## src/rtl/inst_fetch_queue_if.sv

```systemverilog
// Signal bundle joining the fetch queue to instruction memory, the redirect
// source and the decode stage. "master" is the fetch queue, "slave" its surroundings.
interface inst_fetch_queue_if #(
   parameter int DEPTH  = 4,
   parameter int ADDR_W = 8,
   parameter int DATA_W = 32
);
   localparam int CNT_W = $clog2(DEPTH) + 1;

   logic              mem_req;
   logic [ADDR_W-1:0] mem_addr;
   logic [DATA_W-1:0] mem_rdata;
   logic              redirect;
   logic [ADDR_W-1:0] redirect_pc;
   logic              inst_valid;
   logic              inst_ready;
   logic [DATA_W-1:0] inst_out;
   logic [ADDR_W-1:0] inst_pc;
   logic [CNT_W-1:0]  count;

   modport master (
      output mem_req,
      output mem_addr,
      input  mem_rdata,
      input  redirect,
      input  redirect_pc,
      output inst_valid,
      input  inst_ready,
      output inst_out,
      output inst_pc,
      output count
   );

   modport slave (
      input  mem_req,
      input  mem_addr,
      output mem_rdata,
      output redirect,
      output redirect_pc,
      input  inst_valid,
      output inst_ready,
      input  inst_out,
      input  inst_pc,
      input  count
   );
endinterface

```

## src/rtl/inst_fetch_queue.sv

```systemverilog
// Fetch stage: owns the fetch PC, issues 1-cycle-latency InstMem reads and buffers
// the returned {pc, instruction} pairs in a small FIFO with a valid/ready output.
module inst_fetch_queue #(
   parameter int DEPTH  = 4,
   parameter int ADDR_W = 8,
   parameter int DATA_W = 32
) (
   input  logic                clk,
   input  logic                rst,
   inst_fetch_queue_if.master  bus
);
   localparam int PTR_W = $clog2(DEPTH);
   localparam int CNT_W = PTR_W + 1;
   localparam logic [CNT_W:0]    DEPTH_C  = (CNT_W+1)'(DEPTH);
   localparam logic [DATA_W-1:0] NOP_INSN = DATA_W'(32'h0000_0013);

   logic [ADDR_W-1:0] fetch_pc_q, fetch_pc_d;
   logic              pend_q, pend_d;
   logic [ADDR_W-1:0] pend_pc_q, pend_pc_d;
   logic [PTR_W-1:0]  rd_ptr_q, rd_ptr_d;
   logic [PTR_W-1:0]  wr_ptr_q, wr_ptr_d;
   logic [CNT_W-1:0]  count_q, count_d;

   logic [ADDR_W-1:0] pc_mem_q   [DEPTH];
   logic [DATA_W-1:0] data_mem_q [DEPTH];

   logic              issue;
   logic              push;
   logic              pop;
   logic              head_valid;
   logic [CNT_W:0]    credit_used;

   // Outstanding request counts as an occupied slot, so a returning word always fits.
   assign credit_used = {1'b0, count_q} + {{CNT_W{1'b0}}, pend_q};
   assign issue       = !rst && !bus.redirect && (credit_used < DEPTH_C);
   assign push        = !rst && !bus.redirect && pend_q;
   assign head_valid  = !rst && (count_q != '0);
   assign pop         = head_valid && bus.inst_ready;

   always_comb begin
      fetch_pc_d = fetch_pc_q;
      pend_d     = issue;
      pend_pc_d  = pend_pc_q;
      rd_ptr_d   = rd_ptr_q;
      wr_ptr_d   = wr_ptr_q;
      count_d    = count_q;

      if (issue) begin
         pend_pc_d  = fetch_pc_q;
         fetch_pc_d = fetch_pc_q + ADDR_W'(4);
      end
      if (push) begin
         wr_ptr_d = wr_ptr_q + PTR_W'(1);
      end
      if (pop) begin
         rd_ptr_d = rd_ptr_q + PTR_W'(1);
      end
      case ({push, pop})
         2'b10:   count_d = count_q + CNT_W'(1);
         2'b01:   count_d = count_q - CNT_W'(1);
         default: count_d = count_q;
      endcase

      // A redirect discards everything buffered or in flight and restarts aligned.
      if (bus.redirect) begin
         fetch_pc_d = bus.redirect_pc & ~ADDR_W'(3);
         pend_d     = 1'b0;
         rd_ptr_d   = '0;
         wr_ptr_d   = '0;
         count_d    = '0;
      end
   end

   always_ff @(posedge clk) begin
      if (rst) begin
         fetch_pc_q <= '0;
         pend_q     <= 1'b0;
         pend_pc_q  <= '0;
         rd_ptr_q   <= '0;
         wr_ptr_q   <= '0;
         count_q    <= '0;
      end else begin
         fetch_pc_q <= fetch_pc_d;
         pend_q     <= pend_d;
         pend_pc_q  <= pend_pc_d;
         rd_ptr_q   <= rd_ptr_d;
         wr_ptr_q   <= wr_ptr_d;
         count_q    <= count_d;
      end
   end

   always_ff @(posedge clk) begin
      if (push) begin
         pc_mem_q[wr_ptr_q]   <= pend_pc_q;
         data_mem_q[wr_ptr_q] <= bus.mem_rdata;
      end
   end

   assign bus.mem_req    = issue;
   assign bus.mem_addr   = fetch_pc_q;
   assign bus.inst_valid = head_valid;
   assign bus.inst_out   = head_valid ? data_mem_q[rd_ptr_q] : NOP_INSN;
   assign bus.inst_pc    = head_valid ? pc_mem_q[rd_ptr_q] : '0;
   assign bus.count      = count_q;
endmodule

```

## src/flat_wrapper.sv

```systemverilog
// flat-port wrapper written by rule: the top's interface ports become plain ports
module inst_fetch_queue_flat 
#(
   parameter int DEPTH  = 4,
   parameter int ADDR_W = 8,
   parameter int DATA_W = 32
)
  (clk, rst, bus_mem_req, bus_mem_addr, bus_mem_rdata, bus_redirect, bus_redirect_pc, bus_inst_valid, bus_inst_ready, bus_inst_out, bus_inst_pc, bus_count);
  inst_fetch_queue_if #(.DEPTH(DEPTH), .ADDR_W(ADDR_W), .DATA_W(DATA_W)) bus_i ();
  input  logic clk;
  input  logic rst;
  output wire logic [$bits(bus_i.mem_req)-1:0] bus_mem_req;
  output wire logic [$bits(bus_i.mem_addr)-1:0] bus_mem_addr;
  input wire logic [$bits(bus_i.mem_rdata)-1:0] bus_mem_rdata;
  input wire logic [$bits(bus_i.redirect)-1:0] bus_redirect;
  input wire logic [$bits(bus_i.redirect_pc)-1:0] bus_redirect_pc;
  output wire logic [$bits(bus_i.inst_valid)-1:0] bus_inst_valid;
  input wire logic [$bits(bus_i.inst_ready)-1:0] bus_inst_ready;
  output wire logic [$bits(bus_i.inst_out)-1:0] bus_inst_out;
  output wire logic [$bits(bus_i.inst_pc)-1:0] bus_inst_pc;
  output wire logic [$bits(bus_i.count)-1:0] bus_count;
  assign bus_mem_req = bus_i.mem_req;
  assign bus_mem_addr = bus_i.mem_addr;
  assign bus_i.mem_rdata = bus_mem_rdata;
  assign bus_i.redirect = bus_redirect;
  assign bus_i.redirect_pc = bus_redirect_pc;
  assign bus_inst_valid = bus_i.inst_valid;
  assign bus_i.inst_ready = bus_inst_ready;
  assign bus_inst_out = bus_i.inst_out;
  assign bus_inst_pc = bus_i.inst_pc;
  assign bus_count = bus_i.count;
  inst_fetch_queue #(.DEPTH(DEPTH), .ADDR_W(ADDR_W), .DATA_W(DATA_W)) u_core (.clk(clk), .rst(rst), .bus(bus_i));
endmodule
```

## config.mk

```make
export PLATFORM = ihp-sg13g2
export DESIGN_NAME = inst_fetch_queue_flat
export DESIGN_NICKNAME = d
export VERILOG_FILES = /design/src/rtl/inst_fetch_queue_if.sv /design/src/rtl/inst_fetch_queue.sv /design/src/flat_wrapper.sv
export SDC_FILE = /design/constraint.sdc
export NUM_CORES = 1
export LEC_CHECK = 0
export BUFFER_PORTS_ARGS = -buffer_cell sg13g2_buf_2
export CORE_ASPECT_RATIO = 1.1
export CORE_MARGIN = 24
export CORE_UTILIZATION = 55
export CTS_BUF_LIST = sg13g2_buf_4 sg13g2_buf_8
export DETAILED_ROUTE_END_ITERATION = 7
export PLACE_DENSITY = 0.85
export SKIP_LAST_GASP = 1
export SLEW_MARGIN = 30
export SYNTH_ARGS = -nofsm -noshare
export SYNTH_HDL_FRONTEND = slang
export SYNTH_SLANG_ARGS = --single-unit
```

## constraint.sdc

```tcl
create_clock -name clk -period 1.2 [get_ports clk]
set_input_delay 0.24 -clock clk [delete_from_list [all_inputs] [get_ports clk]]
set_output_delay 0.24 -clock clk [all_outputs]
set_load 0.01 [all_outputs]
```

## ihp-sg13g2_excerpts/config.mk

```make
# Excerpt of ihp-sg13g2/config.mk
# A value set with ?= is a default, which the design's own settings replace.
export DONT_USE_CELLS += \
sg13g2_lgcp_1 \
sg13g2_sighold \
sg13g2_slgcp_1 \
sg13g2_dfrbp_2
export MIN_ROUTING_LAYER    ?= Metal2
export MAX_ROUTING_LAYER    ?= Metal5
```

## ihp-sg13g2_excerpts/tech.lef

```lef
# Excerpt of ihp-sg13g2/lef/sg13g2_tech.lef
LAYER Metal2
  TYPE ROUTING ;
  DIRECTION VERTICAL ;
  PITCH 0.48 ;
  WIDTH 0.20 ;
END Metal2
LAYER Metal3
  TYPE ROUTING ;
  DIRECTION HORIZONTAL ;
  PITCH 0.42 ;
  WIDTH 0.20 ;
END Metal3
LAYER Metal4
  TYPE ROUTING ;
  DIRECTION VERTICAL ;
  PITCH 0.48 ;
  WIDTH 0.20 ;
END Metal4
LAYER Metal5
  TYPE ROUTING ;
  DIRECTION HORIZONTAL ;
  PITCH 0.42 ;
  WIDTH 0.20 ;
END Metal5
# Excerpt of ihp-sg13g2/lef/sg13g2_stdcell.lef
SITE CoreSite
  CLASS CORE ;
  SIZE 0.48 BY 3.78 ;
END CoreSite
```

## ihp-sg13g2_excerpts/setRC.tcl

```tcl
# Excerpt of ihp-sg13g2/setRC.tcl
# Resistance in kohm and capacitance in pF, per um of wire. Final timing uses extracted values instead.
set_layer_rc -layer Metal2 -resistance 2.53519E-03 -capacitance 1.69121E-04
set_layer_rc -layer Metal3 -resistance 1.54329E-03 -capacitance 1.82832E-04
set_layer_rc -layer Metal4 -resistance 6.31424E-04 -capacitance 1.66454E-04
set_layer_rc -layer Metal5 -resistance 6.84051E-04 -capacitance 8.57431E-05
set_wire_rc -signal -resistance 2.07259E-03 -capacitance 1.73072E-04
set_wire_rc -clock -resistance 2.48603E-03 -capacitance 1.44812E-04
```

## ihp-sg13g2_excerpts/cells.lib

```liberty
/* Excerpt of the cell library that the flow read, with its values unchanged. It holds, for a
   selection of cell families, the type with the most instances after synthesis (run 1). Some cells
   of the worst setup path after synthesis (run 1) are included. Some of that path's arcs have their
   delay table, with only the index points near the path's slews and loads. Where several tables fit
   an arc's edges, the slowest sets its delay; tables that set no delay on this path are left out.
   The other tables are samples, cut to their first index points. Other cells, attributes and tables
   are omitted. */
/* ihp-sg13g2/lib/sg13g2_stdcell_typ_1p20V_25C.lib */
library (sg13g2_stdcell_typ_1p20V_25C) {
  delay_model : table_lookup;
  capacitive_load_unit (1,pf);
  leakage_power_unit : "1pW";
  time_unit : "1ns";
  voltage_unit : "1V";
  input_threshold_pct_fall : 50;
  input_threshold_pct_rise : 50;
  nom_temperature : 25;
  nom_voltage : 1.2;
  output_threshold_pct_fall : 50;
  output_threshold_pct_rise : 50;
  slew_lower_threshold_pct_fall : 20;
  slew_lower_threshold_pct_rise : 20;
  slew_upper_threshold_pct_fall : 80;
  slew_upper_threshold_pct_rise : 80;
  operating_conditions (sg13g2_stdcell_typ_1p20V_25C) {
    process : 1;
    temperature : 25;
    voltage : 1.2;
  }
  power_lut_template (POWER_7x7ds1) {
    variable_1 : input_transition_time;
    variable_2 : total_output_net_capacitance;
  }
  lu_table_template (TIMING_DELAY_7x7ds1) {
    variable_1 : input_net_transition;
    variable_2 : total_output_net_capacitance;
  }
  power_lut_template (passive_POWER_7x1ds1) {
    variable_1 : input_transition_time;
  }
  cell (sg13g2_a21oi_1) {
    area : 9.072;
    cell_leakage_power : 114.477;
    pin (Y) {
      direction : "output";
      function : "!((A1*A2)+B1)";
    }
    pin (A1) {
      direction : "input";
      capacitance : 0.00301392;
    }
    pin (A2) {
      direction : "input";
      capacitance : 0.00304949;
    }
    pin (B1) {
      direction : "input";
      capacitance : 0.00287829;
    }
  }
  cell (sg13g2_and2_1) {
    area : 9.072;
    cell_leakage_power : 137.61;
    pin (X) {
      direction : "output";
      function : "(A*B)";
      timing () {
        related_pin : "B";
        timing_sense : positive_unate;
        timing_type : combinational;
        cell_fall (TIMING_DELAY_7x7ds1) {
          index_1 ("0.0186, 0.0966");
          index_2 ("0.001, 0.0234, 0.039");
          values ( \
            "0.0614448, 0.117965, 0.153018", \
            "0.0973659, 0.155017, 0.190214" \
          );
        }
      }
    }
    pin (A) {
      direction : "input";
      capacitance : 0.00254256;
    }
    pin (B) {
      direction : "input";
      capacitance : 0.00253612;
    }
  }
  cell (sg13g2_buf_1) {
    area : 7.2576;
    pin (X) {
      direction : "output";
      function : "A";
      timing () {
        related_pin : "A";
        timing_sense : positive_unate;
        timing_type : combinational;
        cell_rise (TIMING_DELAY_7x7ds1) {
          index_1 ("0.0186, 0.0966");
          index_2 ("0.001, 0.0234, 0.039");
          values ( \
            "0.0497009, 0.115315, 0.158891", \
            "0.0829743, 0.149228, 0.192875" \
          );
        }
      }
    }
    pin (A) {
      direction : "input";
      capacitance : 0.00226339;
    }
  }
  cell (sg13g2_buf_4) {
    area : 14.5152;
    pin (X) {
      direction : "output";
      function : "A";
      timing () {
        related_pin : "A";
        timing_sense : positive_unate;
        timing_type : combinational;
        cell_rise (TIMING_DELAY_7x7ds1) {
          index_1 ("0.0186, 0.0966, 0.174, 0.3294");
          index_2 ("0.001, 0.0936, 0.156, 0.2592");
          values ( \
            "0.0708627, 0.146472, 0.190494, 0.262318", \
            "0.112562, 0.189354, 0.233147, 0.305124", \
            "0.142069, 0.221334, 0.264958, 0.336668", \
            "0.186016, 0.270647, 0.313167, 0.384914" \
          );
        }
      }
    }
    pin (A) {
      direction : "input";
      capacitance : 0.00370215;
    }
  }
  cell (sg13g2_dfrbpq_1) {
    area : 48.9888;
    cell_leakage_power : 510.516;
    pin (Q) {
      direction : "output";
      function : "IQ";
      timing () {
        related_pin : "CLK";
        timing_sense : non_unate;
        timing_type : rising_edge;
        cell_rise (TIMING_DELAY_7x7ds1) {
          index_1 ("0.0186, 0.0966");
          index_2 ("0.001, 0.0234");
          values ( \
            "0.156312, 0.221556", \
            "0.193883, 0.259702" \
          );
        }
      }
    }
    pin (CLK) {
      direction : "input";
      capacitance : 0.00276968;
      internal_power () {
        rise_power (passive_POWER_7x1ds1) {
          index_1 ("0.0186, 0.0966, 0.174");
          values ( \
            "0.0110468, 0.0106605, 0.0106869" \
          );
        }
      }
    }
    pin (D) {
      direction : "input";
      capacitance : 0.00141962;
    }
    pin (RESET_B) {
      direction : "input";
      capacitance : 0.00508666;
    }
    ff (IQ,IQN) {
      clear : "RESET_B'";
      clocked_on : "CLK";
      next_state : "D";
    }
  }
  cell (sg13g2_mux2_1) {
    area : 18.144;
    cell_leakage_power : 246.339;
    pin (X) {
      direction : "output";
      function : "(!S*A0)+(S*A1)";
      internal_power () {
        related_pin : "S";
        rise_power (POWER_7x7ds1) {
          index_1 ("0.0186, 0.0966");
          index_2 ("0.001, 0.0234, 0.039");
          values ( \
            "0.00907677, 0.00945737, 0.00948487", \
            "0.00898543, 0.00934673, 0.00940513" \
          );
        }
      }
    }
    pin (A0) {
      direction : "input";
      capacitance : 0.00278055;
    }
    pin (A1) {
      direction : "input";
      capacitance : 0.00288461;
    }
    pin (S) {
      direction : "input";
      capacitance : 0.00505031;
    }
  }
  cell (sg13g2_mux4_1) {
    area : 38.1024;
    pin (X) {
      direction : "output";
      function : "(A0*(!S0*!S1))+(A1*(S0*!S1))+(A2*(!S0*S1))+(A3*(S0*S1))";
      timing () {
        related_pin : "S0";
        timing_sense : negative_unate;
        timing_type : combinational;
        when : "(A2 * !A3 * S1)";
        cell_fall (TIMING_DELAY_7x7ds1) {
          index_1 ("0.0966, 0.174");
          index_2 ("0.001, 0.0234");
          values ( \
            "0.234428, 0.315231", \
            "0.259685, 0.3404" \
          );
        }
      }
    }
    pin (A0) {
      direction : "input";
      capacitance : 0.0027824;
    }
    pin (A1) {
      direction : "input";
      capacitance : 0.00275974;
    }
    pin (A2) {
      direction : "input";
      capacitance : 0.00278105;
    }
    pin (A3) {
      direction : "input";
      capacitance : 0.00284281;
    }
    pin (S0) {
      direction : "input";
      capacitance : 0.00824878;
    }
    pin (S1) {
      direction : "input";
      capacitance : 0.00501805;
    }
  }
}
```

======== Cells and area after synthesis (run 1), for the excerpt's cell types ========
instances and area
  cell                           count  area of all instances (sq um)
  dfrbpq_1                       174    8,524.1
  mux2_1                         152    2,757.9
  mux4_1                         38     1,447.9
  and2_1                         37     335.7
  a21oi_1                        17     154.2
  buf_1                          16     116.1
  buf_4                          8      116.1
  types not in the excerpt (27)  111    1,204.6
  all cells                      553    14,656.6

======== Worst setup path after synthesis (run 1), arc by arc ========
OpenSTA, ideal clock, no wires.
start of the path
  kind .................................... register to output
  clock arrival at the launching flip-flop .. 0.0000 ns
arc by arc
  cell      timing arc  edges       input slew (ns)  load (pF)  arc delay (ns)  output arrival (ns)
  dfrbpq_1  CLK->Q      rise->rise  0.0000           0.0023     0.1511          0.1511
  buf_1     A->X        rise->rise  0.0221           0.0065     0.0674          0.2185
  buf_4     A->X        rise->rise  0.0368           0.0864     0.1506          0.3691
  buf_4     A->X        rise->rise  0.1003           0.0983     0.1942          0.5632
  mux4_1    S0->X       rise->fall  0.1122           0.0025     0.2449          0.8081
  and2_1    B->X        fall->fall  0.0382           0.0100     0.0933          0.9014
end of the path
  arrival ................................. 0.9014 ns
  data required time ...................... 0.9600 ns
  path slack .............................. 0.0586 ns

==> report_table.html, run 1 <==
<table>
<tr><th>Metric</th><th>Value</th></tr>
<tr><th colspan="2">Run status</th></tr>
<tr><td>Result of the run</td><td>finished with violations</td></tr>
<tr><td>Violated checks</td><td>fanout limit, setup timing</td></tr>
<tr><th colspan="2">Layout</th></tr>
<tr><td>Final std cell area, no fill</td><td>~19000 µm²</td></tr>
<tr><td>Antenna Cells</td><td>0</td></tr>
<tr><td>Area growth, synth to finish</td><td>27.7%</td></tr>
<tr><td>Total area of sequential cells</td><td>roughly 8500 µm²</td></tr>
<tr><td>Core occupancy in the finished layout</td><td>72.4%</td></tr>
<tr><td>Area used by multi-input combinational logic</td><td>between 5000 and 6000 µm²</td></tr>
<tr><td>Fill cells</td><td>about 1000</td></tr>
<tr><td>Share of final-layout standard cells stronger than drive strength 1</td><td>a little under a quarter</td></tr>
<tr><td>Final nets</td><td>948</td></tr>
<tr><th colspan="2">Timing</th></tr>
<tr><td>Final setup fails</td><td>38</td></tr>
<tr><td>Transition at the pin with the smallest max-transition slack</td><td>between 300 and 400 ps</td></tr>
<tr><td>Ratio of final minimum period to clock period</td><td>115%</td></tr>
<tr><td>Final critical-path required period</td><td>around 1400 ps</td></tr>
<tr><td>Least setup slack across all paths after layout</td><td>-176 ps</td></tr>
<tr><td>RSZ-0062 raised after global routing</td><td>true</td></tr>
<tr><td>Number of max-fanout violations in the final report</td><td>1</td></tr>
<tr><td>Rel. slew slack</td><td>87.1%</td></tr>
<tr><td>Setup Skew</td><td>~5.1 ps</td></tr>
<tr><td>Total count of hold-check failures in the final report</td><td>0</td></tr>
<tr><td>Max Transition Viols Final</td><td>0</td></tr>
<tr><td>Final total negative setup slack</td><td>-4830 ps</td></tr>
<tr><td>Achievable frequency</td><td>0.727 GHz</td></tr>
<tr><th colspan="2">Power and ir drop</th></tr>
<tr><td>Share of power burned in the clock network</td><td>approximately a third</td></tr>
<tr><td>Net switching power</td><td>approximately 2.2 mW</td></tr>
<tr><td>Power per unit of standard cell area</td><td>756 nW/µm²</td></tr>
<tr><td>Internal Power</td><td>around 12 mW</td></tr>
<tr><td>Proportion of power drawn by flip-flops and latches</td><td>between 60% and 70%</td></tr>
<tr><td>Pleak</td><td>~600 nW</td></tr>
<tr><td>Switching portion of total power</td><td>15.4%</td></tr>
<tr><td>Largest voltage drop on the vdd net</td><td>between 4 and 5 mV</td></tr>
<tr><td>Combinational group share of total power</td><td>about 5.9%</td></tr>
<tr><th colspan="2">Logic synthesis</th></tr>
<tr><td>Share of synthesized area occupied by flip-flops and latches</td><td>58.2%</td></tr>
<tr><td>Synthesis warning total</td><td>1</td></tr>
<tr><td>Mean area per synthesized cell</td><td>26.5 µm²</td></tr>
<tr><td>Dominant cells by area after synthesis</td><td>sg13g2_dfrbpq_1, sg13g2_mux2_1, sg13g2_mux4_1</td></tr>
<tr><td>Synth cell types</td><td>34</td></tr>
<tr><td>Gate count of the mapped netlist</td><td>approximately 550</td></tr>
<tr><td>Mapped cell area</td><td>14700 µm²</td></tr>
<tr><td>Area fraction of the dominant cell type after synthesis</td><td>between 50 and 60%</td></tr>
<tr><td>Flip-flop and latch count after synthesis</td><td>approximately 170</td></tr>
<tr><td>Cell type with the highest aggregate area in the netlist</td><td>sg13g2_dfrbpq_1</td></tr>
<tr><th colspan="2">Worst hold path</th></tr>
<tr><td>Hold crit path type</td><td>in -&gt; reg</td></tr>
<tr><td>Hold path startpoint</td><td>bus_mem_rdata[26]</td></tr>
<tr><th colspan="2">Setup path</th></tr>
<tr><td>Crit-path leading delay family</td><td>buffers and inverters</td></tr>
<tr><td>R2R Path End</td><td>u_core.data_mem_q[0][14]</td></tr>
<tr><td>Slowest Stage Delay on Critical Path</td><td>~220 ps</td></tr>
<tr><td>Critical path depth in cells</td><td>5</td></tr>
<tr><td>Crit path max-delay cell type</td><td>sg13g2_mux4_1</td></tr>
<tr><td>Buffering stage count on the worst path with inverters included</td><td>3</td></tr>
<tr><td>Crit path launch type</td><td>register</td></tr>
<tr><td>Critical path destination</td><td>bus_inst_pc[4]</td></tr>
<tr><td>CP endpoint kind</td><td>output port</td></tr>
<tr><td>Data required time of the worst path</td><td>960 ps</td></tr>
<tr><td>Largest fanout of any net on the critical path</td><td>7</td></tr>
<tr><td>Critical path type</td><td>reg -&gt; out</td></tr>
<tr><td>Critical R2R Launch</td><td>u_core.pend_q</td></tr>
<tr><td>Worst reg-to-reg setup slack</td><td>approximately 140 ps</td></tr>
<tr><td>Dominant cell type by count on the critical path</td><td>sg13g2_buf_8</td></tr>
<tr><td>Cells traversed along the worst timing path</td><td>buf_8 &gt; buf_8 &gt; mux4_1 &gt; and2_1 &gt; buf_2</td></tr>
<tr><td>Arrival time of data at the critical path endpoint</td><td>around 1100 ps</td></tr>
<tr><td>FF-to-FF path depth</td><td>5</td></tr>
<tr><th colspan="2">Clocking</th></tr>
<tr><td>Root Driver</td><td>sg13g2_buf_8</td></tr>
<tr><td>Hold-fix buffers at CTS</td><td>0</td></tr>
<tr><td>Clk sink count</td><td>between 150 and 200</td></tr>
<tr><td>Number of buffers created by CTS</td><td>49</td></tr>
<tr><td>Worst skew pair latency</td><td>roughly 300 ps</td></tr>
<tr><td>TritonCTS clock tree</td><td>built</td></tr>
<tr><td>Clk slew on worst S/H paths</td><td>30 ps</td></tr>
<tr><td>Max H-tree Level</td><td>5</td></tr>
<tr><td>Clock Tree Buf Depth</td><td>3</td></tr>
<tr><th colspan="2">Floorplanning</th></tr>
<tr><td>FP Rows</td><td>44</td></tr>
<tr><td>Die X-Extent</td><td>between 200 and 250 µm</td></tr>
<tr><td>Core region area</td><td>between 20000 and 30000 µm²</td></tr>
<tr><td>Well Taps</td><td>0</td></tr>
<tr><td>Initial core utilization</td><td>a little under three fifths</td></tr>
<tr><td>Die height</td><td>219 µm</td></tr>
<tr><td>I/O pin count</td><td>between 90 and 100</td></tr>
<tr><td>Die Footprint</td><td>between 40000 and 50000 µm²</td></tr>
<tr><th colspan="2">GRT</th></tr>
<tr><td>Pin count of the biggest net entering global routing</td><td>17</td></tr>
<tr><td>Initial antenna violation count</td><td>0</td></tr>
<tr><td>Total overflow reported by the global router</td><td>0</td></tr>
<tr><td>Overall Global Routing Usage</td><td>under 10%</td></tr>
<tr><td>Global-route wire length before repair</td><td>~41000 µm</td></tr>
<tr><td>Number of global-route vias before repair</td><td>around 5800</td></tr>
<tr><th colspan="2">Route</th></tr>
<tr><td>Via count</td><td>5182</td></tr>
<tr><td>Length of routed Metal3 wiring</td><td>11000 µm</td></tr>
<tr><td>Number of vias per cell</td><td>about 5.7</td></tr>
<tr><td>Iteration count of the initial detailed-routing pass</td><td>4</td></tr>
<tr><td>Remaining routing DRC violations</td><td>0</td></tr>
<tr><td>DR top layer</td><td>Metal4</td></tr>
<tr><td>Routed Antenna Nets</td><td>0</td></tr>
<tr><td>Detailed-route wire length per cell</td><td>29.4 µm</td></tr>
<tr><td>Overall routed net length</td><td>between 20000 and 30000 µm</td></tr>
<tr><td>Routed Metal2 length</td><td>15300 µm</td></tr>
<tr><td>Metal4 wirelength from detailed routing</td><td>648 µm</td></tr>
<tr><td>Count of routing violations after the opening detailed-route iteration</td><td>284</td></tr>
<tr><th colspan="2">Job</th></tr>
<tr><td>Number of max-cap violations</td><td>0</td></tr>
<tr><th colspan="2">Place</th></tr>
<tr><td>Input/output buffers</td><td>90</td></tr>
<tr><td>Placed Area</td><td>~17000 µm²</td></tr>
<tr><td>RePlAce Congestion</td><td>roughly 0.53</td></tr>
<tr><td>Post-DP HPWL</td><td>around 20000 µm</td></tr>
<tr><td>Worst setup slack after placement</td><td>-43.3 ps</td></tr>
</table>
final cells by class:
class                   count  area share, %
flip-flops and latches    174           45.6
multi-input cells         320           29.2
repair buffers            170           11.4
tie cells                 178           6.90
clock buffers              49           6.17
clock inverters            14          0.407
inverters                  11          0.349
kinds of logic (layout without fill, tap and decap cells):
group / after synthesis / count (layout) / synth area share, %
compound gates: 31 / 31 / 2.07
flops: 174 / 174 / 58.2
mux: 190 / 190 / 28.7
xor+xnor: 5 / 5 / 0.495
other cells: 2 / 178 / 0.0990
buf+inv: 57 / 244 / 4.56
simple gates: 94 / 94 / 5.93
flip-flops by register name, summed over array words and instances (netlist names), named ones only:
name,count
u_core.data_mem_q,128
u_core.pc_mem_q,24
u_core.bus.mem_addr,6
u_core.pend_pc_q,6
u_core.bus.count,3
u_core.rd_ptr_q,2
u_core.wr_ptr_q,2
u_core.pend_q,1
synth_stat cells:
cell type	count
sg13g2_a21o_1	1
sg13g2_a21oi_1	17
sg13g2_a21oi_2	1
sg13g2_a221oi_1	1
sg13g2_a22oi_1	4
sg13g2_and2_1	37
sg13g2_and3_1	3
sg13g2_and4_1	1
sg13g2_buf_1	16
sg13g2_buf_2	10
sg13g2_buf_4	8
sg13g2_buf_8	12
sg13g2_dfrbpq_1	174
sg13g2_inv_1	10
sg13g2_inv_2	1
sg13g2_mux2_1	152
sg13g2_mux4_1	38
sg13g2_nand2_1	15
sg13g2_nand2_2	1
sg13g2_nand2b_1	4
sg13g2_nand3_1	4
sg13g2_nand4_1	3
sg13g2_nor2_1	11
sg13g2_nor3_1	6
sg13g2_nor3_2	2
sg13g2_nor4_1	3
sg13g2_nor4_2	1
sg13g2_o21ai_1	7
sg13g2_or2_1	1
sg13g2_or3_1	2
sg13g2_tiehi	1
sg13g2_tielo	1
sg13g2_xnor2_1	3
sg13g2_xor2_1	2
power groups by stage:
stage	Combinational, mW	Sequential (mW)	Clock (mW)
finish	0.842	8.58	4.73
global route	0.911	8.61	5.02
CTS	0.814	8.58	4.76
detailed placement	0.795	8.64	0
global placement	0.763	8.62	0
floorplan	0.614	8.57	0
worst min path at each step:
stage / endpoint / depth (start not counted)
3_3_place_gp: u_core.data_mem_q[1][17] / 1
5_1_grt: u_core.data_mem_q[2][21] / 2
6_report: u_core.data_mem_q[3][26] / 2
3_5_place_dp: u_core.data_mem_q[0][27] / 1
2_1_floorplan: u_core.data_mem_q[1][11] / 1
4_1_cts: u_core.data_mem_q[0][10] / 2
metal layers:
layer | GRT usage (%) | vias to the layer above
Metal4 | 0.177 | 0
Metal5 | 0 | -
Metal1 | - | 2711
Metal2 | 21.1 | 2360
Metal3 | 11.9 | 111
cells in the final DEF (no fill, tap or decap), types with 4 or more instances in the layout:
master,instances
sg13g2_tiehi,174
sg13g2_dfrbpq_1,168
sg13g2_mux2_1,152
sg13g2_buf_2,98
sg13g2_buf_8,73
sg13g2_mux4_1,38
sg13g2_and2_1,35
sg13g2_buf_1,28
sg13g2_inv_1,24
sg13g2_a21oi_1,17
sg13g2_nand2_1,15
sg13g2_buf_4,14
sg13g2_nor2_1,10
sg13g2_o21ai_1,7
sg13g2_dfrbpq_2,6
sg13g2_buf_16,6
sg13g2_nor3_1,5
sg13g2_nand3_1,4
sg13g2_nand2b_1,4
sg13g2_a22oi_1,4
sg13g2_tielo,4
per-stage QoR:
| step | hold slack, ps | cells | power, mW |
|---|---|---|---|
| final | 152 | 916 | 14.2 |
| after global routing | 124 | 916 | 14.5 |
| after CTS | 134 | 908 | 14.2 |
| after detailed placement | 309 | 840 | 9.44 |
| after global placement | 308 | 840 | 9.38 |
| after floorplan | 299 | 729 | 9.19 |
repair_timing:
item	CTS	global route
gates resized for setup	18	16
setup buffers	5	9
gates cloned	0	0
setup endpoints to repair	40	40
pin swaps	10	12
No activity file was read; power rests on OpenSTA's default activity.
==> inputs of run 2 (changes only) <==
--- a/config.mk
+++ b/config.mk
@@ -5,13 +5,13 @@
 export SDC_FILE = /design/constraint.sdc
 export NUM_CORES = 1
 export LEC_CHECK = 0
-export BUFFER_PORTS_ARGS = -buffer_cell sg13g2_buf_2
 export CORE_ASPECT_RATIO = 1.1
 export CORE_MARGIN = 24
 export CORE_UTILIZATION = 55
 export CTS_BUF_LIST = sg13g2_buf_4 sg13g2_buf_8
 export DETAILED_ROUTE_END_ITERATION = 7
-export PLACE_DENSITY = 0.85
+export DONT_BUFFER_PORTS = 1
+export PLACE_DENSITY = 0.81
 export SKIP_LAST_GASP = 1
 export SLEW_MARGIN = 30
 export SYNTH_ARGS = -nofsm -noshare
==> report_table.html, run 2 (synthesis results as in run 1) <==
<table>
<tr><th>Metric</th><th>Value</th></tr>
<tr><th colspan="2">GRT</th></tr>
<tr><td>Most crowded layer after global routing</td><td>Metal2</td></tr>
<tr><td>Total overflow reported by the global router</td><td>0</td></tr>
<tr><td>Global-route wire length before repair</td><td>38500 µm</td></tr>
<tr><td>Metal3 GRT Util</td><td>between 10% and 20%</td></tr>
<tr><td>Initial antenna violation count</td><td>0</td></tr>
<tr><td>Overall Global Routing Usage</td><td>between 7 and 8%</td></tr>
<tr><td>GR Layer Usage Metal4</td><td>0%</td></tr>
<tr><td>Pin count of the biggest net entering global routing</td><td>17</td></tr>
<tr><td>Number of global-route vias before repair</td><td>between 5000 and 6000</td></tr>
<tr><td>GRT Metal2 Usage</td><td>~19%</td></tr>
<tr><th colspan="2">Timing</th></tr>
<tr><td>Least setup slack across all paths after layout</td><td>-90.0 ps</td></tr>
<tr><td>Transition at the pin with the smallest max-transition slack</td><td>between 300 and 400 ps</td></tr>
<tr><td>Final critical-path required period</td><td>roughly 1300 ps</td></tr>
<tr><td>Number of max-fanout violations in the final report</td><td>1</td></tr>
<tr><td>Final setup fails</td><td>39</td></tr>
<tr><td>Max Transition Viols Final</td><td>0</td></tr>
<tr><td>Ratio of final minimum period to clock period</td><td>107%</td></tr>
<tr><td>Hold WS</td><td>66.9 ps</td></tr>
<tr><td>Achievable frequency</td><td>around 0.78 GHz</td></tr>
<tr><td>Rel. slew slack</td><td>about 87%</td></tr>
<tr><td>Total count of hold-check failures in the final report</td><td>0</td></tr>
<tr><td>RSZ-0062 raised after global routing</td><td>true</td></tr>
<tr><td>Setup Skew</td><td>just over 4 ps</td></tr>
<tr><th colspan="2">Place</th></tr>
<tr><td>RePlAce Congestion</td><td>between 0.5 and 0.6</td></tr>
<tr><td>Cell total after placement</td><td>approximately 750</td></tr>
<tr><td>Input/output buffers</td><td>0</td></tr>
<tr><td>Post-DP HPWL</td><td>~19000 µm</td></tr>
<tr><th colspan="2">Route</th></tr>
<tr><td>Number of vias per cell</td><td>~5.8</td></tr>
<tr><td>Detailed-route wire length per cell</td><td>between 30 and 40 µm</td></tr>
<tr><td>Iteration count of the initial detailed-routing pass</td><td>6</td></tr>
<tr><td>Routed Antenna Nets</td><td>0</td></tr>
<tr><td>Count of routing violations after the opening detailed-route iteration</td><td>about 180</td></tr>
<tr><td>Remaining routing DRC violations</td><td>0</td></tr>
<tr><td>Overall routed net length</td><td>roughly 25000 µm</td></tr>
<tr><td>Via count</td><td>between 4000 and 5000</td></tr>
<tr><th colspan="2">Power and ir drop</th></tr>
<tr><td>Combinational group share of total power</td><td>around 5.3%</td></tr>
<tr><td>Power per unit of standard cell area</td><td>about 780 nW/µm²</td></tr>
<tr><td>Pleak</td><td>between 600 and 700 nW</td></tr>
<tr><td>Net switching power</td><td>between 2 and 2.5 mW</td></tr>
<tr><td>Proportion of power drawn by flip-flops and latches</td><td>61.1%</td></tr>
<tr><td>Internal Power</td><td>roughly 12 mW</td></tr>
<tr><td>Largest voltage drop on the vdd net</td><td>roughly 5.2 mV</td></tr>
<tr><td>Share of power burned in the clock network</td><td>between 30% and 40%</td></tr>
<tr><td>Switching portion of total power</td><td>between 15 and 20%</td></tr>
<tr><th colspan="2">Setup path</th></tr>
<tr><td>Crit path max-delay cell type</td><td>sg13g2_mux4_1</td></tr>
<tr><td>Worst reg-to-reg setup slack</td><td>110 ps</td></tr>
<tr><td>Dominant cell type by count on the critical path</td><td>sg13g2_buf_16</td></tr>
<tr><td>Data required time of the worst path</td><td>around 960 ps</td></tr>
<tr><td>CP endpoint kind</td><td>output port</td></tr>
<tr><td>Arrival time of data at the critical path endpoint</td><td>roughly 1100 ps</td></tr>
<tr><td>Crit path launch type</td><td>register</td></tr>
<tr><td>Largest fanout of any net on the critical path</td><td>8</td></tr>
<tr><td>Critical R2R Launch</td><td>u_core.wr_ptr_q[0]</td></tr>
<tr><td>R2R Path End</td><td>u_core.pc_mem_q[1][5]</td></tr>
<tr><td>FF-to-FF path depth</td><td>5</td></tr>
<tr><td>Slowest Stage Delay on Critical Path</td><td>240 ps</td></tr>
<tr><td>Cells traversed along the worst timing path</td><td>buf_16 &gt; buf_16 &gt; mux4_1 &gt; and2_2</td></tr>
<tr><td>Critical path type</td><td>reg -&gt; out</td></tr>
<tr><th colspan="2">Run status</th></tr>
<tr><td>Result of the run</td><td>finished with violations</td></tr>
<tr><td>Violated checks</td><td>fanout limit, setup timing</td></tr>
<tr><th colspan="2">Floorplanning</th></tr>
<tr><td>Die X-Extent</td><td>204 µm</td></tr>
<tr><td>Initial core utilization</td><td>between 50% and 60%</td></tr>
<tr><td>FP Rows</td><td>44</td></tr>
<tr><td>Core region area</td><td>approximately 26000 µm²</td></tr>
<tr><td>Die height</td><td>around 220 µm</td></tr>
<tr><td>I/O pin count</td><td>97</td></tr>
<tr><td>Die Footprint</td><td>roughly 45000 µm²</td></tr>
<tr><td>Well Taps</td><td>0</td></tr>
<tr><th colspan="2">Worst hold path</th></tr>
<tr><td>Hold path startpoint</td><td>bus_mem_rdata[3]</td></tr>
<tr><td>Endpoint of the worst hold path</td><td>u_core.data_mem_q[3][3]</td></tr>
<tr><td>Hold crit path type</td><td>in -&gt; reg</td></tr>
<tr><td>Min-Delay Path Depth</td><td>1</td></tr>
<tr><th colspan="2">Layout</th></tr>
<tr><td>Commonest non-fill, non-tap cell in the layout</td><td>sg13g2_tiehi</td></tr>
<tr><td>Antenna Cells</td><td>0</td></tr>
<tr><td>Area growth, synth to finish</td><td>23.5%</td></tr>
<tr><td>Largest registers</td><td>u_core.data_mem_q x128, u_core.pc_mem_q x24</td></tr>
<tr><td>Top library cells by usage in the layout, fill and taps aside</td><td>sg13g2_tiehi, sg13g2_dfrbpq_1, sg13g2_mux2_1, sg13g2_buf_8, sg13g2_mux4_1</td></tr>
<tr><td>Number of flip-flops in the largest register</td><td>128</td></tr>
<tr><td>Register with the most flip-flops</td><td>u_core.data_mem_q</td></tr>
<tr><td>Share of final-layout standard cells stronger than drive strength 1</td><td>~18%</td></tr>
<tr><td>Final nets</td><td>between 800 and 900</td></tr>
<tr><td>Finished Layout Cells</td><td>824</td></tr>
<tr><th colspan="2">Clocking</th></tr>
<tr><td>TritonCTS clock tree</td><td>built</td></tr>
<tr><td>Clock Tree Buf Depth</td><td>3</td></tr>
<tr><td>Clk sink count</td><td>174</td></tr>
<tr><td>Number of buffers created by CTS</td><td>49</td></tr>
<tr><td>Root Driver</td><td>sg13g2_buf_8</td></tr>
<tr><td>Worst skew pair latency</td><td>around 300 ps</td></tr>
<tr><td>Max H-tree Level</td><td>5</td></tr>
<tr><td>Clk slew on worst S/H paths</td><td>about 30 ps</td></tr>
<tr><th colspan="2">Job</th></tr>
<tr><td>Number of max-cap violations</td><td>0</td></tr>
</table>
## run 2: final cells by class
class	count	area [µm²]
Clock buffer	49	1160
Clock inverter	14	76.2
Fill cell	1012	7770
Inverter	11	65.3
Multi-Input combinational cell	320	5540
Sequential cell	174	8530
Tie cell	178	1290
Timing Repair Buffer	78	1440
## run 2: power groups by stage
stage | clock, mW | sequential (mW) | combinational (mW)
5_1_grt | 5.04 | 8.61 | 0.818
6_report | 4.72 | 8.58 | 0.751
4_1_cts | 4.78 | 8.58 | 0.712
2_1_floorplan | 0 | 8.57 | 0.614
3_5_place_dp | 0 | 8.65 | 0.683
3_3_place_gp | 0 | 8.61 | 0.664
## run 2: timing repair
action                                  in CTS  in global routing
hold buffers                                 1                  0
pin swaps                                   22                 23
setup buffers                                6                  9
endpoints found under the setup margin      40                 40
gates resized for setup                     62                 24
endpoints found under the hold margin       11                  0
## run 2: worst max-delay path by stage
| stage | endpoint | slack (ps) | cells after the start |
|---|---|---|---|
| finish | bus_inst_out[13] | -90 | 4 |
| global route | bus_inst_out[13] | -170 | 4 |
| CTS | bus_inst_out[4] | -120 | 4 |
| detailed placement | bus_inst_out[7] | 10 | 5 |
| global placement | bus_inst_out[11] | 40 | 5 |
| floorplan | bus_inst_out[14] | 60 | 5 |
## run 2: critical path: cells and delay by family, from the launching register on
kind                   cells  cell delay [ps]
DFF                        1              220
and+or+nand+nor            1              110
muxes                      1              240
buffers and inverters      2              180
## run 2: metal layers
metal   wire [µm]  vias to the layer above
Metal2      14200                     2200
Metal4        238                        0
Metal3      10600                       54
Metal5          0                        -
Metal1          -                     2524
## run 2: per-stage QoR
step	TNS [ps]	instance area [µm²]	util [%]	power, mW	setup WS (ps)
final	-2460	18100	70.0	14.1	-90.0
after global routing	-5320	18100	70.0	14.5	-170
after CTS	-3790	17800	68.8	14.1	-115
after detailed placement	0	16100	62.2	9.33	9.98
after global placement	0	16100	62.2	9.28	36.0
after floorplan	0	15900	-	9.19	58.6
==> inputs of run 3 (changes only) <==
--- a/config.mk
+++ b/config.mk
@@ -12,6 +12,7 @@
 export DETAILED_ROUTE_END_ITERATION = 7
 export DONT_BUFFER_PORTS = 1
 export PLACE_DENSITY = 0.81
+export REMOVE_ABC_BUFFERS = 1
 export SKIP_LAST_GASP = 1
 export SLEW_MARGIN = 30
 export SYNTH_ARGS = -nofsm -noshare
==> report_table.html, run 3 (synthesis results as in run 1) <==
<table>
<tr><th>Metric</th><th>Value</th></tr>
<tr><th colspan="2">Clocking</th></tr>
<tr><td>Max H-tree Level</td><td>5</td></tr>
<tr><td>Clock Tree Buf Depth</td><td>3</td></tr>
<tr><td>Root Driver</td><td>sg13g2_buf_8</td></tr>
<tr><td>Number of buffers created by CTS</td><td>just under 50</td></tr>
<tr><td>TritonCTS clock tree</td><td>built</td></tr>
<tr><td>Clk slew on worst S/H paths</td><td>approximately 30 ps</td></tr>
<tr><td>Clk sink count</td><td>between 150 and 200</td></tr>
<tr><td>Worst skew pair latency</td><td>between 300 and 400 ps</td></tr>
<tr><th colspan="2">GRT</th></tr>
<tr><td>Pin count of the biggest net entering global routing</td><td>17</td></tr>
<tr><td>Total overflow reported by the global router</td><td>0</td></tr>
<tr><td>Global-route wire length before repair</td><td>between 30000 and 40000 µm</td></tr>
<tr><td>Initial antenna violation count</td><td>0</td></tr>
<tr><td>Overall Global Routing Usage</td><td>approximately 7.7%</td></tr>
<tr><td>Number of global-route vias before repair</td><td>5287</td></tr>
<tr><th colspan="2">Place</th></tr>
<tr><td>Cell total after placement</td><td>741</td></tr>
<tr><td>Input/output buffers</td><td>0</td></tr>
<tr><td>RePlAce Congestion</td><td>0.528</td></tr>
<tr><td>Post-DP HPWL</td><td>18600 µm</td></tr>
<tr><th colspan="2">Route</th></tr>
<tr><td>Number of vias per cell</td><td>between 5 and 6</td></tr>
<tr><td>Count of routing violations after the opening detailed-route iteration</td><td>between 150 and 200</td></tr>
<tr><td>Routed Antenna Nets</td><td>0</td></tr>
<tr><td>Routed Metal2 length</td><td>about 14000 µm</td></tr>
<tr><td>Via count</td><td>roughly 4800</td></tr>
<tr><td>Remaining routing DRC violations</td><td>0</td></tr>
<tr><td>Overall routed net length</td><td>approximately 25000 µm</td></tr>
<tr><td>Metal4 wirelength from detailed routing</td><td>approximately 220 µm</td></tr>
<tr><td>Length of routed Metal3 wiring</td><td>11000 µm</td></tr>
<tr><td>Iteration count of the initial detailed-routing pass</td><td>6</td></tr>
<tr><td>Detailed-route wire length per cell</td><td>around 30 µm</td></tr>
<tr><th colspan="2">Setup path</th></tr>
<tr><td>Data required time of the worst path</td><td>roughly 960 ps</td></tr>
<tr><td>Crit-path leading delay family</td><td>multiplexers</td></tr>
<tr><td>Crit path launch type</td><td>register</td></tr>
<tr><td>Cells traversed along the worst timing path</td><td>buf_8 &gt; buf_16 &gt; mux4_1 &gt; and2_2</td></tr>
<tr><td>Crit path max-delay cell type</td><td>sg13g2_mux4_1</td></tr>
<tr><td>Arrival time of data at the critical path endpoint</td><td>between 1000 and 1500 ps</td></tr>
<tr><td>Buffering stage count on the worst path with inverters included</td><td>2</td></tr>
<tr><td>Slowest Stage Delay on Critical Path</td><td>230 ps</td></tr>
<tr><td>Worst reg-to-reg setup slack</td><td>around 30 ps</td></tr>
<tr><td>Critical path type</td><td>reg -&gt; out</td></tr>
<tr><td>CP endpoint kind</td><td>output port</td></tr>
<tr><td>Largest fanout of any net on the critical path</td><td>7</td></tr>
<tr><th colspan="2">Timing</th></tr>
<tr><td>Final critical-path required period</td><td>1300 ps</td></tr>
<tr><td>Ratio of final minimum period to clock period</td><td>108%</td></tr>
<tr><td>Hold WS</td><td>about 56 ps</td></tr>
<tr><td>Achievable frequency</td><td>between 0.7 and 0.8 GHz</td></tr>
<tr><td>Rel. slew slack</td><td>around 87%</td></tr>
<tr><td>Final total negative setup slack</td><td>-2560 ps</td></tr>
<tr><td>Transition at the pin with the smallest max-transition slack</td><td>320 ps</td></tr>
<tr><td>Total count of hold-check failures in the final report</td><td>0</td></tr>
<tr><td>RSZ-0062 raised after global routing</td><td>true</td></tr>
<tr><td>Least setup slack across all paths after layout</td><td>-101 ps</td></tr>
<tr><td>Final setup fails</td><td>39</td></tr>
<tr><td>Max Transition Viols Final</td><td>0</td></tr>
<tr><td>Setup Skew</td><td>between 8 and 9 ps</td></tr>
<tr><td>Number of max-fanout violations in the final report</td><td>1</td></tr>
<tr><th colspan="2">Layout</th></tr>
<tr><td>Final nets</td><td>~860</td></tr>
<tr><td>Finished Layout Cells</td><td>just over 800</td></tr>
<tr><td>Share of final-layout standard cells stronger than drive strength 1</td><td>18.4%</td></tr>
<tr><td>Number of flip-flops in the largest register</td><td>128</td></tr>
<tr><td>Area growth, synth to finish</td><td>23.1%</td></tr>
<tr><td>Area used by multi-input combinational logic</td><td>between 5000 and 6000 µm²</td></tr>
<tr><td>Fill cells</td><td>around 1000</td></tr>
<tr><td>Largest registers</td><td>u_core.data_mem_q x128, u_core.pc_mem_q x24</td></tr>
<tr><td>Register with the most flip-flops</td><td>u_core.data_mem_q</td></tr>
<tr><td>Antenna Cells</td><td>0</td></tr>
<tr><td>Total area of sequential cells</td><td>8530 µm²</td></tr>
<tr><td>Commonest non-fill, non-tap cell in the layout</td><td>sg13g2_tiehi</td></tr>
<tr><td>Top library cells by usage in the layout, fill and taps aside</td><td>sg13g2_tiehi, sg13g2_dfrbpq_1, sg13g2_mux2_1, sg13g2_buf_8, sg13g2_mux4_1</td></tr>
<tr><th colspan="2">Run status</th></tr>
<tr><td>Violated checks</td><td>fanout limit, setup timing</td></tr>
<tr><td>Result of the run</td><td>finished with violations</td></tr>
<tr><th colspan="2">Job</th></tr>
<tr><td>Number of max-cap violations</td><td>0</td></tr>
<tr><th colspan="2">Worst hold path</th></tr>
<tr><td>Hold crit path type</td><td>in -&gt; reg</td></tr>
<tr><th colspan="2">Floorplanning</th></tr>
<tr><td>Core region area</td><td>25900 µm²</td></tr>
<tr><td>Initial core utilization</td><td>around 57%</td></tr>
<tr><td>Die height</td><td>about 220 µm</td></tr>
<tr><td>Die Footprint</td><td>between 40000 and 50000 µm²</td></tr>
<tr><td>Well Taps</td><td>0</td></tr>
<tr><td>Die X-Extent</td><td>slightly above 200 µm</td></tr>
<tr><td>FP Rows</td><td>44</td></tr>
<tr><td>I/O pin count</td><td>a little under 100</td></tr>
<tr><th colspan="2">Power and ir drop</th></tr>
<tr><td>Largest voltage drop on the vdd net</td><td>between 6 and 7 mV</td></tr>
<tr><td>Pleak</td><td>644 nW</td></tr>
<tr><td>Power per unit of standard cell area</td><td>778 nW/µm²</td></tr>
</table>
## run 3: through the flow
stage / cell area, µm² / power [mW] / setup slack (ps) / util (%)
after floorplan: 15300 / 9.16 / -1190 / -
after global placement: 16100 / 9.27 / 88.6 / 62.2
after detailed placement: 16100 / 9.32 / 33.1 / 62.2
after CTS: 17800 / 14.1 / -111 / 69.0
after global routing: 18000 / 14.4 / -165 / 69.7
final: 18000 / 14.0 / -101 / 69.7
## run 3: worst paths after layout
| path | from | end | cells past startpoint |
|---|---|---|---|
| max reg2reg | u_core.bus.count[0] | u_core.bus.mem_addr[5] | 9 |
| min | rst | u_core.bus.mem_addr[2] | 3 |
| min reg2reg | u_core.data_mem_q[0][23] | u_core.data_mem_q[0][23] | 1 |
| max | register | bus_inst_out[29] | 4 |
## run 3: repair_timing
| action | in CTS | in global routing |
|---|---|---|
| setup buffers | 10 | 11 |
| hold buffers | 1 | 0 |
| endpoints found under the setup margin | 40 | 40 |
| gates resized for setup | 76 | 15 |
| pin swaps | 21 | 17 |
| hold endpoints to repair | 11 | 0 |
## run 3: worst register-to-register path, stage delays in order, from the launching register on
cell	delay [ps]
sg13g2_dfrbpq_2	190
sg13g2_buf_2	80
sg13g2_nand3_1	100
sg13g2_buf_1	90
sg13g2_buf_1	70
sg13g2_buf_1	70
sg13g2_buf_1	90
sg13g2_a21oi_2	150
sg13g2_o21ai_1	110
sg13g2_a21oi_1	90
## run 3: where the power goes
part	switching [mW]	internal (mW)	total, mW
combinational	0.254	0.487	0.742
sequential	0.168	8.41	8.58
clock	1.70	3.02	4.72
## run 3: metal layers
layer | part of all wire (%) | global-route usage, %
Metal3 | 43 | 11.8
Metal2 | 56 | 19.6
Metal4 | 0.86 | 0
Metal5 | 0 | 0
## run 3: layout make-up
| cell class | instances | share of cell area, % |
|---|---|---|
| clock buffer | 49 | 6.41 |
| clock inverter | 14 | 0.422 |
| inverter | 11 | 0.362 |
| multi-input combinational | 320 | 30.7 |
| sequential | 174 | 47.3 |
| tie | 178 | 7.16 |
| timing repair buffer | 81 | 7.61 |
